$ cat config.mk
export PLATFORM = ihp-sg13g2
export DESIGN_NAME = reservation_station
export DESIGN_NICKNAME = d
export VERILOG_FILES = /design/src/rtl/reservation_station.sv
export SDC_FILE = /design/constraint.sdc
export NUM_CORES = 1
export LEC_CHECK = 0
export BUFFER_PORTS_ARGS = -buffer_cell sg13g2_buf_1
export CAP_MARGIN = 15
export CORE_MARGIN = 35
export CORE_UTILIZATION = 40
export CTS_CLUSTER_SIZE = 5
export DETAILED_ROUTE_END_ITERATION = 12
export PLACE_DENSITY = 0.58
export SETUP_SLACK_MARGIN = 0.1
export SYNTH_ARGS = -nofsm -noshare
export SYNTH_HDL_FRONTEND = slang
export SYNTH_SLANG_ARGS = --single-unit
$ cat constraint.sdc
create_clock -name clk -period 3.5 [get_ports clk]
set_input_delay 0.525 -clock clk [delete_from_list [all_inputs] [get_ports clk]]
set_output_delay 0.525 -clock clk [all_outputs]
set_load 0.03 [all_outputs]
$ cat src/rtl/reservation_station.sv
// rtl/reservation_station.sv - reservation station holding issued instructions until operands are ready
//
// Accepts decoded instructions from the issue queue. Each entry waits until both
// operands have been captured, either from the register file or from a CDB
// broadcast. The oldest ready entry is then dispatched to a single functional unit.
//
// Ports:
//   clk, reset (async, active-low)
//   i_write, i_in_op, i_in_vj/vk, i_in_qj/qk, i_in_rj/rk, i_in_dest : allocate interface
//   o_stall                                : back-pressure to the issue queue (combinational)
//   i_cdb_valid, i_cdb_tag, i_cdb_data     : common data bus snoop
//   i_fu_ready                             : functional unit accepts an op this edge
//   o_disp_valid, o_disp_op/vj/vk/dest     : registered dispatch bundle
//   o_count                                : occupied entries
//   o_err_overflow                         : sticky, write arrived while full
module reservation_station #(
    parameter int NUM_ENTRIES = 4,
    parameter int DATA_W      = 32,
    parameter int TAG_W       = 3,
    parameter int OP_W        = 6,
    parameter int CNT_W       = $clog2(NUM_ENTRIES) + 1
) (
    input  logic              clk,
    input  logic              reset,
    input  logic              i_write,
    input  logic [OP_W-1:0]   i_in_op,
    input  logic [DATA_W-1:0] i_in_vj,
    input  logic [DATA_W-1:0] i_in_vk,
    input  logic [TAG_W-1:0]  i_in_qj,
    input  logic [TAG_W-1:0]  i_in_qk,
    input  logic              i_in_rj,
    input  logic              i_in_rk,
    input  logic [TAG_W-1:0]  i_in_dest,
    output logic              o_stall,
    input  logic              i_cdb_valid,
    input  logic [TAG_W-1:0]  i_cdb_tag,
    input  logic [DATA_W-1:0] i_cdb_data,
    input  logic              i_fu_ready,
    output logic              o_disp_valid,
    output logic [OP_W-1:0]   o_disp_op,
    output logic [DATA_W-1:0] o_disp_vj,
    output logic [DATA_W-1:0] o_disp_vk,
    output logic [TAG_W-1:0]  o_disp_dest,
    output logic [CNT_W-1:0]  o_count,
    output logic              o_err_overflow
);

    localparam int IDX_W = $clog2(NUM_ENTRIES);
    localparam int AGE_W = $clog2(NUM_ENTRIES);

    logic              r_valid [NUM_ENTRIES];
    logic [OP_W-1:0]   r_op    [NUM_ENTRIES];
    logic [DATA_W-1:0] r_vj    [NUM_ENTRIES];
    logic [DATA_W-1:0] r_vk    [NUM_ENTRIES];
    logic [TAG_W-1:0]  r_qj    [NUM_ENTRIES];
    logic [TAG_W-1:0]  r_qk    [NUM_ENTRIES];
    logic              r_rj    [NUM_ENTRIES];
    logic              r_rk    [NUM_ENTRIES];
    logic [TAG_W-1:0]  r_dest  [NUM_ENTRIES];
    logic [AGE_W-1:0]  r_age   [NUM_ENTRIES];
    logic [CNT_W-1:0]  r_count;

    logic              w_free_found;
    logic [IDX_W-1:0]  w_free_idx;
    logic              w_sel_found;
    logic [IDX_W-1:0]  w_sel_idx;
    logic [AGE_W-1:0]  w_sel_age;
    logic              w_do_alloc;
    logic              w_do_disp;
    logic              w_byp_j;
    logic              w_byp_k;

    // Free slot comes from the registered valid bits, so a slot freed by a
    // dispatch on this edge cannot be claimed by an allocate on the same edge.
    always_comb begin
        w_free_found = 1'b0;
        w_free_idx   = '0;
        for (int i = NUM_ENTRIES - 1; i >= 0; i--) begin
            if (!r_valid[i]) begin
                w_free_found = 1'b1;
                w_free_idx   = IDX_W'(i);
            end
        end
    end

    // Oldest ready entry: ages are unique among valid entries, so the largest wins.
    always_comb begin
        w_sel_found = 1'b0;
        w_sel_idx   = '0;
        w_sel_age   = '0;
        for (int i = 0; i < NUM_ENTRIES; i++) begin
            if (r_valid[i] && r_rj[i] && r_rk[i] && (!w_sel_found || (r_age[i] > w_sel_age))) begin
                w_sel_found = 1'b1;
                w_sel_idx   = IDX_W'(i);
                w_sel_age   = r_age[i];
            end
        end
    end

    assign w_do_alloc = i_write && w_free_found;
    assign w_do_disp  = i_fu_ready && w_sel_found;
    assign w_byp_j    = !i_in_rj && i_cdb_valid && (i_cdb_tag == i_in_qj);
    assign w_byp_k    = !i_in_rk && i_cdb_valid && (i_cdb_tag == i_in_qk);

    // Dispatch on the same edge is not credited: the issue queue may already
    // have a write in flight, so stall must leave room for it.
    assign o_stall = ({1'b0, r_count} + (CNT_W + 1)'(i_write)) >= (CNT_W + 1)'(NUM_ENTRIES);
    assign o_count = r_count;

    always_ff @(posedge clk or negedge reset) begin
        if (!reset) begin
            for (int i = 0; i < NUM_ENTRIES; i++) begin
                r_valid[i] <= 1'b0;
                r_op[i]    <= '0;
                r_vj[i]    <= '0;
                r_vk[i]    <= '0;
                r_qj[i]    <= '0;
                r_qk[i]    <= '0;
                r_rj[i]    <= 1'b0;
                r_rk[i]    <= 1'b0;
                r_dest[i]  <= '0;
                r_age[i]   <= '0;
            end
            r_count        <= '0;
            o_disp_valid   <= 1'b0;
            o_disp_op      <= '0;
            o_disp_vj      <= '0;
            o_disp_vk      <= '0;
            o_disp_dest    <= '0;
            o_err_overflow <= 1'b0;
        end else begin
            for (int i = 0; i < NUM_ENTRIES; i++) begin
                if (r_valid[i]) begin
                    if (w_do_disp && (w_sel_idx == IDX_W'(i))) begin
                        r_valid[i] <= 1'b0;
                    end else begin
                        r_age[i] <= r_age[i] + AGE_W'(w_do_alloc)
                                  - AGE_W'(w_do_disp && (r_age[i] > w_sel_age));
                        if (!r_rj[i] && i_cdb_valid && (i_cdb_tag == r_qj[i])) begin
                            r_vj[i] <= i_cdb_data;
                            r_rj[i] <= 1'b1;
                        end
                        if (!r_rk[i] && i_cdb_valid && (i_cdb_tag == r_qk[i])) begin
                            r_vk[i] <= i_cdb_data;
                            r_rk[i] <= 1'b1;
                        end
                    end
                end else if (w_do_alloc && (w_free_idx == IDX_W'(i))) begin
                    r_valid[i] <= 1'b1;
                    r_op[i]    <= i_in_op;
                    r_vj[i]    <= w_byp_j ? i_cdb_data : i_in_vj;
                    r_vk[i]    <= w_byp_k ? i_cdb_data : i_in_vk;
                    r_qj[i]    <= i_in_qj;
                    r_qk[i]    <= i_in_qk;
                    r_rj[i]    <= i_in_rj || w_byp_j;
                    r_rk[i]    <= i_in_rk || w_byp_k;
                    r_dest[i]  <= i_in_dest;
                    r_age[i]   <= '0;
                end
            end

            r_count <= r_count + CNT_W'(w_do_alloc) - CNT_W'(w_do_disp);

            if (i_write && !w_free_found) begin
                o_err_overflow <= 1'b1;
            end

            o_disp_valid <= w_do_disp;
            if (w_do_disp) begin
                o_disp_op   <= r_op[w_sel_idx];
                o_disp_vj   <= r_vj[w_sel_idx];
                o_disp_vk   <= r_vk[w_sel_idx];
                o_disp_dest <= r_dest[w_sel_idx];
            end
        end
    end

endmodule

---- Yosys cells after proc, flatten, opt, wreduce, memory -nomap -nowiden ----
Index checks and enable logic that the tools add are counted.
Widths: inputs -> output; s select.
storage, ports and cells
  flip-flop bits (word level) ............. 414
  latch bits .............................. 0
  RAM bits ................................ 0
  ROM bits ................................ 0
  input bits .............................. 121
  output and inout bits ................... 79
  word-level logic and storage cells ...... 308
  memories kept ........................... 0
cells by class
  $add $sub $neg .......................... 11
  multiply operators ...................... 0
  div/mod/pow operators ................... 0
  magnitude comparators ................... 9
  equal/unequal tests ..................... 28
  shifts and indexed selects .............. 0
  mux-type cells .......................... 121
  bitwise logic cells ..................... 5
  reduce and logical (&&, ||, !) cells .... 87
operators by type and width
  kind                count
  $mux 32             38
  $bmux 32 s2         2
  $mux 1              53
  $logic_and 1x1->1   46
  $mux 2              22
  $eq 3x3->1          10
  $reduce_and 3->1    8
  $ne 2x1->1 const B  8
  $reduce_and 2->1    8
  $gt 2x2->1          7
  $logic_not 1->1     14
  $bmux 6 s2          1
  $mux 6              2
  $add 2x1->2         4
  $eq 2x2->1 const B  4
  $ne 2x2->1 const B  4
  $reduce_bool 2->1   4
  $sub 2x1->2         4
  $bmux 3 s2          1
  $mux 3              2
  $logic_or 1x1->1    5
  $add 3x1->4         1
  $eq 2x1->1 const B  2
  $ge 4x3->1 const B  1
  other kinds (6)     10

---- Logic depth before layout (Yosys ltp) ----
Gate-level depths: netlist of run 1.
  word-level depth ........................ 20
  mapped depth ............................ 16
  depth with buffers taken out ............ 9

---- Worst setup path before layout of run 1 ----
No wires, ideal clock.
  path type ............................... input to register
  from .................................... input i_cdb_tag[0]
  to ...................................... register r_vj[68] in the netlist's numbering
  library setup time ...................... 0.126 ns
  data arrival time ....................... 1.655 ns
  required time ........................... 3.374 ns
  setup slack ............................. 1.719 ns
  stages .................................. 10
  path buffers ............................ 4
  cell sequence ........................... buf_2 > xnor2_1 > nand4_1 > buf_1 > nor2b_1 > buf_1 > buf_1 > mux2_1 > nor2_1 > a21oi_1
between the ends
  word-level cells in the longest chain between the ends .. 5
  elaborated cells on any way between the ends .. 9
  those cells by class .................... eq/ne (3); mux (3); reduce/logical (3)
RTL lines
  element                        line  source
  start, declared                36    input logic [TAG_W-1:0] i_cdb_tag,
  $eq 3x3->1                     102   assign w_byp_j = !i_in_rj && i_cdb_valid && (i_cdb_tag == i_in_qj);
  $logic_and 1x1->1              102
  $mux 32                        151   r_vj[i] <= w_byp_j ? i_cdb_data : i_in_vj;
  $mux 32                        148   end else if (w_do_alloc && (w_free_idx == IDX_W'(i))) begin
  $mux 32                        133   if (r_valid[i]) begin
  end signal, assigned by index  140   r_vj[i] <= i_cdb_data;
  end signal, assigned by index  151
  end, declared                  53    logic [DATA_W-1:0] r_vj [NUM_ENTRIES];
Several ways; a longest one is shown, not always the timed one. The select of a mux whose other input is x is not followed.
A chain may end at the register's enable or synchronous reset.

---- Final worst setup path of run 1 ----
  from .................................... register r_age[7] in the netlist's numbering
  to ...................................... register o_disp_dest[2]
between the ends
  word-level cells in the longest chain between the ends .. 17
  elaborated cells on any way between the ends .. 25
  those cells by class .................... order compare (3); mux (12); bitwise (1); reduce/logical (9)
RTL lines
  element                                               line  source
  start, declared                                       60    logic [AGE_W-1:0] r_age [NUM_ENTRIES];
  start signal, assigned by index                       137   r_age[i] <= r_age[i] + AGE_W'(w_do_alloc)
  $mux 2 (*)                                            92    if (r_valid[i] && r_rj[i] && r_rk[i] && (!w_sel_found || (r_age[i] > w_sel_age))) begin
  $gt 2x2->1                                            92
  $logic_or 1x1->1                                      92
  $logic_and 1x1->1                                     92
  $mux 2 / $mux 1 (equally long branches)               92
  $gt 2x2->1 / $logic_not 1->1 (equally long branches)  92
  $logic_or 1x1->1                                      92
  $logic_and 1x1->1                                     92
  $mux 2 / $mux 1 (equally long branches)               92
  $gt 2x2->1 / $logic_not 1->1 (equally long branches)  92
  $logic_or 1x1->1                                      92
  $logic_and 1x1->1                                     92
  $mux 2                                                92
  $not 2->3 (implied by the code)                       173   o_disp_dest <= r_dest[w_sel_idx];
  $bmux 3 s2                                            173
  $mux 3 (implied by the code) (2 in series)            173
  end signal, assigned                                  173
  end, declared                                         43    output logic [TAG_W-1:0] o_disp_dest,
Mark *: on every way between the ends. The rest lies on a longest branch, timed or not. The select of a mux whose other input is x is not followed.

==> reports/metrics.cfg, run 1 <==
[floorplan]
num_rows = 82
fp.coreArea_um2 = 97200
die_area_um2 = 147000
die_w_um = 384
tap_cells = 0
fp.dieH_um = 384
io-pin-count = 200
start_util_pct = 40.5

[route]
final_antenna_net_count = 0
via_per_inst = 6.59
wl_per_cell_um = 35.7
routed_wl_um = 101000
drc = 0
first_pass_iters = 5
first_iter_violations = 923
num_vias = 18687

[global_routing]
grt_pass1_wl_um = 149000
grt_use_metal3_pct = 15.9
track_usage_pct = 8.75
grt_antenna_before_repair = 3
grt_max_degree = 17
top_usage_layer = Metal2
grt_util_metal4_pct = 0.0869
overflow = 0
metal2_usage_pct = 19.3
grt_pass1_vias = 19263

[clock_tree]
clkLatencyLatePin_ps = 340
cts-htree-levels = 4
cts_sinks = 414
cts_inserted_buffers = 100
holdBufCountCts = 0
cts_root_buffer = buf_16
cts_setup_buffers = 0
clkTransAtPathRegs_ps = 20
cts_tree = built
ctsResizeCount = 0
clockBufferDepth = 3

[finish]
drive_above_1_share_pct = 5.11
nets = 2945
syn_to_final_growth_pct = 17.3
fillers = 5635
final_util_pct = 47.5
final_cells = 2837
final_common_cell = buf_1
layout_common_cells = buf_1, dfrbpq_1, nand2_1

[critical_path]
crit_required_ps = 3700
cpMostUsedCell = buf_1
path_class = reg2reg
worstPathCellList = nand4_1 -> and3_1 -> nand2_2 -> a21oi_1 -> a21o_1 -> nor4_2 -> buf_1 -> buf_1 -> a221oi_1 -> o21ai_1
slowest_stage = nor4_2
worst-path-max-fanout = 8
rrSetupSlack_ps = 760
max_stage_delay_ps = 630
crit_path_end_kind = flip-flop
crit_arrival_ps = 2940
cp-start-kind = flip-flop

[pwr]
p_per_area_nw_per_um2 = 499
irDropWorstVdd_v = 0.0153
cellLeakagePower_uw = 3.50
power.total_uw = 23000

[sta]
hold_slack_ps = 280
finalCritPeriodShare_pct = 78.2
period_needed_ps = 2740
fin_worst_skew_ps = 12.6
tightest_slew_ps = 779
hold_violations = 0
fin_tns_setup_ps = 0
maxSlewViolCount = 0
fmax_mhz = 365
setup_viol = 0
drv_fanout = 1
rsz0062_at_grt = no
relSlewSlack_pct = 68.9

[outcome]
status = finished, violations left
violations = fanout limit

[logic_synthesis]
syn_area_um2 = 39300
ys_top_cells_by_area = dfrbpq_1, o21ai_1, nand2_1
yosys_register_bits = 414
ys_warn_count = 1
ys_seq_area_share_pct = 51.6
syn_inst = 2428
netlist.area_leader.share_pct = 51.6
syn_avg_cell_area_um2 = 16.2
synth_area_leader_cell = dfrbpq_1
syn_nets = 2549
synth.distinct_cells = 34

[flow_run]
drv_cap = 0

[place]
placedCellCount = 2722
gp_congestion = 0.529
port_buffers = 199
hpwl_um = 79100

[min_path]
hold_path_class = reg2reg

[logic make-up after synthesis]
kind of cell | after synthesis | synth area share, %
compound gates | 743 | 18.7
flops | 414 | 51.6
xor+xnor | 35 | 1.29
mux | 107 | 4.94
simple gates | 753 | 15.8
buf+inv | 376 | 7.74
[per-layer routing]
layer | part of all wire, % | wire length [µm]
Metal5 | 0.27 | 269
Metal3 | 49 | 49900
Metal4 | 2.5 | 2560
Metal2 | 48 | 48400
[flip-flops by register name, indices dropped and copies added, names as in the netlist]
name and flops:
r_vk 128, r_rj 4, r_age 8, r_qk 12, r_qj 12, r_valid 4
o_disp_vk 32, o_count 3, o_disp_dest 3, r_rk 4, o_disp_vj 32, r_dest 12
r_vj 128, o_err_overflow 1, o_disp_valid 1, r_op 24, o_disp_op 6
[synthesized netlist by cell type (all sizes together)]
| cell | count |
|---|---|
| buf | 262 |
| nand2b | 45 |
| nand3 | 93 |
| a21o | 12 |
| xnor2 | 14 |
| a22oi | 74 |
| nand2 | 366 |
| xor2 | 21 |
| or2 | 2 |
| nand4 | 9 |
| and2 | 20 |
| and3 | 10 |
| nor2 | 55 |
| nand3b | 2 |
| dfrbpq | 414 |
| or4 | 1 |
| a21oi | 255 |
| nor4 | 6 |
| mux2 | 107 |
| and4 | 2 |
| nor3 | 15 |
| a221oi | 77 |
| nor2b | 127 |
| o21ai | 325 |
| inv | 114 |
[worst max-delay path: cells and delay by family, from the launching register on]
family	cells	cell delay [ps]
buffers and inverters	2	560
AND/OR/NAND/NOR	4	1160
flip-flops	1	230
AO/OA/AOI/OAI	4	650
[report_power, final]
part	switching, µW	total [µW]	internal, µW
clock network	1840	6510	4670
registers	779	10200	9450
logic	4090	6300	2210
[path summary, 6_finish.rpt]
path,from,end,depth (start not counted)
max in group asynchronous,reset,r_vj[23],5
min in group asynchronous,reset,r_dest[1],1
max reg2reg,r_age[7],o_disp_dest[2],10
min,r_vj[120],r_vj[120],2
min reg2reg,r_vj[120],r_vj[120],2
max,r_age[7],o_disp_dest[2],10
[metrics by stage]
step	cell area (µm²)	setup slack (ps)
6_report	46100	763
5_1_grt	46100	541
4_1_cts	46100	775
3_5_place_dp	41000	798
3_3_place_gp	41000	784
2_1_floorplan	39300	1720
[area by class of cell]
cell class                 instances  area (µm²)  area share, %
antenna                            1        5.44         0.0118
clock buffer                     113        5130           11.1
clock inverter                     1        5.44         0.0118
inverter                         114         621           1.35
multi-input combinational       1638       16000           34.7
sequential                       414       20300           44.0
timing repair buffer             556        4090           8.87
Power figures use the tool's default switching activity.
==> run 2: changes to the inputs <==
PLACE_DENSITY = 0.61   (was 0.58)
clock period = 2.45 ns   (was 3.5 ns; I/O delays follow)
==> run 2 against run 1 <==
  * The run still ends with fanout limit unresolved
  * First-iteration DRC count rose by 20%
  * Worst hold slack got worse by 40 ps
  * Wire length fell by 0.17%
  * Sequential share of layout area fell by 0.41 points
  * Core utilization rose by 0.45 points
  * Largest cell class unchanged
==> reports/metrics.cfg, run 2 (same netlist as run 1, synthesis figures left out) <==
[place]
port_buffers = 199
hpwl_um = 80300
gp_congestion = 0.543
placedCellCount = 2750
place_area_um2 = 41400

[route]
wl_per_cell_um = 35.2
via_per_inst = 6.62
first_pass_iters = 5
final_antenna_net_count = 0
num_vias = 19020
routed_wl_um = 101000
drc = 0
first_iter_violations = 1105

[sta]
fin_tns_setup_ps = 0
relSlewSlack_pct = 76.1
drv_fanout = 1
fin_worst_skew_ps = 7.72
setup_viol = 0
tightest_slew_ps = 598
maxSlewViolCount = 0
period_needed_ps = 2220
finalCritPeriodShare_pct = 90.8
fmax_mhz = 450
hold_violations = 0
rsz0062_at_grt = no

[finish]
top_regs = r_vj: 128 flops, r_vk: 128 flops
syn_to_final_growth_pct = 18.4
nets = 2980
final_cells = 2871
final_area_um2 = 46600
layout_common_cells = buf_1, dfrbpq_1, nand2_1
final_util_pct = 47.9
final_common_cell = buf_1
drive_above_1_share_pct = 6.03
n_antenna_cell = 0

[min_path]
hold_path_class = in2reg

[floorplan]
fp.coreArea_um2 = 97200
die_w_um = 384
io-pin-count = 200
tap_cells = 0
die_area_um2 = 147000
start_util_pct = 40.5
fp.dieH_um = 384
num_rows = 82

[clock_tree]
cts_sinks = 414
cts_tree = built
cts-htree-levels = 4
clockBufferDepth = 3
cts_root_buffer = buf_16
clkTransAtPathRegs_ps = 20
clkLatencyLatePin_ps = 340
cts_inserted_buffers = 100
holdBufCountCts = 0

[global_routing]
grt_pass1_vias = 19485
grt_pass1_wl_um = 149000
grt_max_degree = 17
track_usage_pct = 8.73
grt_antenna_before_repair = 1
overflow = 0

[critical_path]
crit_arrival_ps = 2410
worst-path-max-fanout = 8
cp-start-kind = flip-flop
crit_path_end_kind = flip-flop
path_class = reg2reg
crit_required_ps = 2640

[outcome]
status = finished, violations left
violations = fanout limit

[pwr]
p_per_area_nw_per_um2 = 710
cellLeakagePower_uw = 3.48
irDropWorstVdd_v = 0.0144

[flow_run]
drv_cap = 0

[run 2: area by class of cell]
class | count | area, µm²
Fill cell | 5593 | 50600
Sequential cell | 414 | 20300
Multi-Input combinational cell | 1638 | 16000
Clock buffer | 113 | 5130
Timing Repair Buffer | 591 | 4530
Inverter | 114 | 621
Clock inverter | 1 | 5.44
[run 2: stage by stage]
step | hold slack, ps | power [µW] | worst slack [ps]
finish | 240 | 33000 | 226
global route | 170 | 34500 | 99.9
CTS | 150 | 32900 | 218
detailed placement | 275 | 23600 | 224
global placement | 271 | 23300 | 191
floorplan | 261 | 21100 | 699
[run 2: final timing paths]
path                            start       end  slack (ps)  cells after the start
setup reg to reg             r_age[5]  r_age[7]         230                     12
hold reg to reg              r_vk[26]  r_vk[26]         280                      2
setup / recovery             r_age[5]  r_age[7]         230                     12
min in group asynchronous       reset  r_vk[64]         570                      2
max in group asynchronous       reset  r_vj[57]        1220                      4
hold / removal             i_in_op[3]  r_op[15]         240                      3
[run 2: where the power goes]
group,switching [µW],internal [µW]
clock,2610,6670
combinational,5850,3270
sequential,1140,13500
[run 2: repair_timing]
item	in CTS	in global routing
setup buffers	0	7
hold endpoints to repair	0	0
resized for setup	0	2
endpoints found under the setup margin	0	45
[run 2: routing by layer]
| metal | up-vias | track usage (%) | wire [µm] |
|---|---|---|---|
| Metal3 | 538 | 15.7 | 49600 |
| Metal2 | 8912 | 19.4 | 48200 |
| Metal1 | 9548 | - | - |
| Metal4 | 22 | 0.115 | 2910 |
| Metal5 | - | 0 | 181 |
[run 2: critical path, stage by stage (launching register included)]
cell and delay, ps:
dfrbpq_1 290, inv_1 150, nor4_2 190, nor2_1 80, a221oi_1 270, buf_1 180, buf_1 180, nand3_1 180
buf_1 120, a21oi_1 80, nor2_2 80, a21o_1 120, a221oi_1 140
==> run 3: changes to the inputs <==
CORE_UTILIZATION = 54   (was 40)
PLACE_DENSITY = 0.79   (was 0.61)
==> run 3 against run 2 <==
  * The flow still finishes with violations (fanout limit)
  * Largest power group unchanged
  * Clock skew about the same
  * Global-route usage up 2.2 points
  * Critical endpoint is now r_age[2]
  * Sequential share of layout area about the same
  * First-iteration DRC count up 41%
  * Sequential power about the same
  * Combinational power up 2%
  * Power up 0.52%
  * Clock power down 0.4%
  * Final cell count about the same
  * Non-clock buffer count down 2
  * Register-to-register slack worse by 40 ps
  * Via count up 5.7%
==> reports/metrics.cfg, run 3 (same netlist as run 1, synthesis figures left out) <==
[outcome]
status = finished, violations left
violations = fanout limit

[floorplan]
io-pin-count = 200
start_util_pct = 55.1
die_area_um2 = 115000
num_rows = 70
die_w_um = 340
fp.dieH_um = 340
tap_cells = 0
fp.coreArea_um2 = 71400

[critical_path]
path_class = reg2reg
worstPathCellList = nand4_1 -> buf_1 -> a21oi_1 -> nor3_1 -> a221oi_1 -> buf_1 -> buf_1 -> o21ai_1 -> a21o_2 -> and3_1 -> o21ai_1 -> mux2_1
max_stage_delay_ps = 300
crit_required_ps = 2750
cpMostUsedCell = buf_1
cp-start-kind = flip-flop
worst-path-max-fanout = 8
crit_arrival_ps = 2560
crit_path_end_kind = flip-flop
slowest_stage = dfrbpq_1

[sta]
period_needed_ps = 2260
fmax_mhz = 442
tightest_slew_ps = 526
fin_worst_skew_ps = 7.64
finalCritPeriodShare_pct = 92.2
relSlewSlack_pct = 79.0
hold_violations = 0
rsz0062_at_grt = no
drv_fanout = 1
fin_tns_setup_ps = 0
maxSlewViolCount = 0
setup_viol = 0

[pwr]
comb_power_share_pct = 28.0
p_per_area_nw_per_um2 = 713
p_clk_share_pct = 27.8
cellLeakagePower_uw = 1.93
p_int_uw = 23500
irDropWorstVdd_v = 0.0251
switching_share_pct = 29.4
p_seq_share_pct = 44.2
p_sw_uw = 9760

[route]
num_vias = 20102
wl_per_cell_um = 35.0
via_per_inst = 7.01
first_iter_violations = 1558
drc = 0
first_pass_iters = 5
final_antenna_net_count = 0
routed_wl_um = 100000

[clock_tree]
cts_sinks = 414
clockBufferDepth = 3
cts_root_buffer = buf_8
cts_tree = built
clkTransAtPathRegs_ps = 20
cts_inserted_buffers = 100
cts-htree-levels = 4
holdBufCountCts = 0
clkLatencyLatePin_ps = 410

[global_routing]
track_usage_pct = 10.9
grt_pass1_wl_um = 149000
grt_util_metal4_pct = 0.978
top_usage_layer = Metal2
overflow = 0
grt_max_degree = 17
grt_antenna_before_repair = 1
grt_use_metal3_pct = 17.2
grt_pass1_vias = 19461
metal2_usage_pct = 26.4

[place]
hpwl_um = 75800
port_buffers = 199
gp_congestion = 0.552
place_area_um2 = 41400

[finish]
drive_above_1_share_pct = 6.41
top_regs = r_vj: 128 flops, r_vk: 128 flops
syn_to_final_growth_pct = 18.4
n_antenna_cell = 0
nets = 2978
final_common_cell = buf_1
final_area_um2 = 46500
layout_common_cells = buf_1, dfrbpq_1, nand2_1

[flow_run]
drv_cap = 0

[min_path]
hold_path_class = in2reg

## run 3: layout make-up
type                       instances  area (µm²)
clock buffer                     113        5100
clock inverter                     1        5.44
fill                            3312       24800
inverter                         114         621
multi-input combinational       1638       16000
sequential                       414       20300
timing repair buffer             589        4550
## run 3: worst max-delay path: cells and delay by family, from the launching register on
| kind | cells | cell delay [ps] |
|---|---|---|
| AOI/OAI and AO/OA | 5 | 760 |
| buffers and inverters | 3 | 490 |
| DFF | 1 | 300 |
| muxes | 1 | 170 |
| and+or+nand+nor | 3 | 400 |
## run 3: through the flow
step / std cells / util (%) / power, µW / hold slack (ps) / setup slack [ps]
floorplan: 2428 / - / 21100 / 261 / 699
detailed placement: 2748 / 58.0 / 23500 / 276 / 217
global route: 2869 / 65.2 / 34600 / 118 / 41.5
CTS: 2862 / 65.1 / 33000 / 120 / 131
finish: 2869 / 65.2 / 33200 / 165 / 190
global placement: 2747 / 57.9 / 23100 / 270 / 329
## run 3: worst paths after layout
kind                            start            end  slack, ps  depth (start not counted)
setup / recovery             r_age[5]       r_age[2]        190                         12
hold / removal             i_in_op[4]       r_op[16]        160                          3
setup reg to reg             r_age[5]       r_age[2]        190                         12
hold reg to reg              r_vj[15]       r_vj[15]        280                          2
max in group asynchronous       reset  o_disp_vj[19]       1140                          5
min in group asynchronous       reset       r_vk[64]        560                          1
## run 3: power groups by stage
stage                     clock network [µW]  registers [µW]  logic, µW
after floorplan                            0           14700       6350
after global placement                     0           14500       8550
after detailed placement                   0           14600       8900
after CTS                               9220           14600       9110
after global routing                    9510           14800      10200
final                                   9240           14700       9300
## run 3: routing by layer
layer   up-vias  wire, µm
Metal4       19      7660
Metal2     9479     48600
Metal1     9537         -
Metal3     1067     43900
Metal5        -       144
## run 3: repair_timing
item                                    4_1_cts  5_1_grt
endpoints found under the setup margin        0       21
resized for setup                             0        4
setup buffers                                 0        7
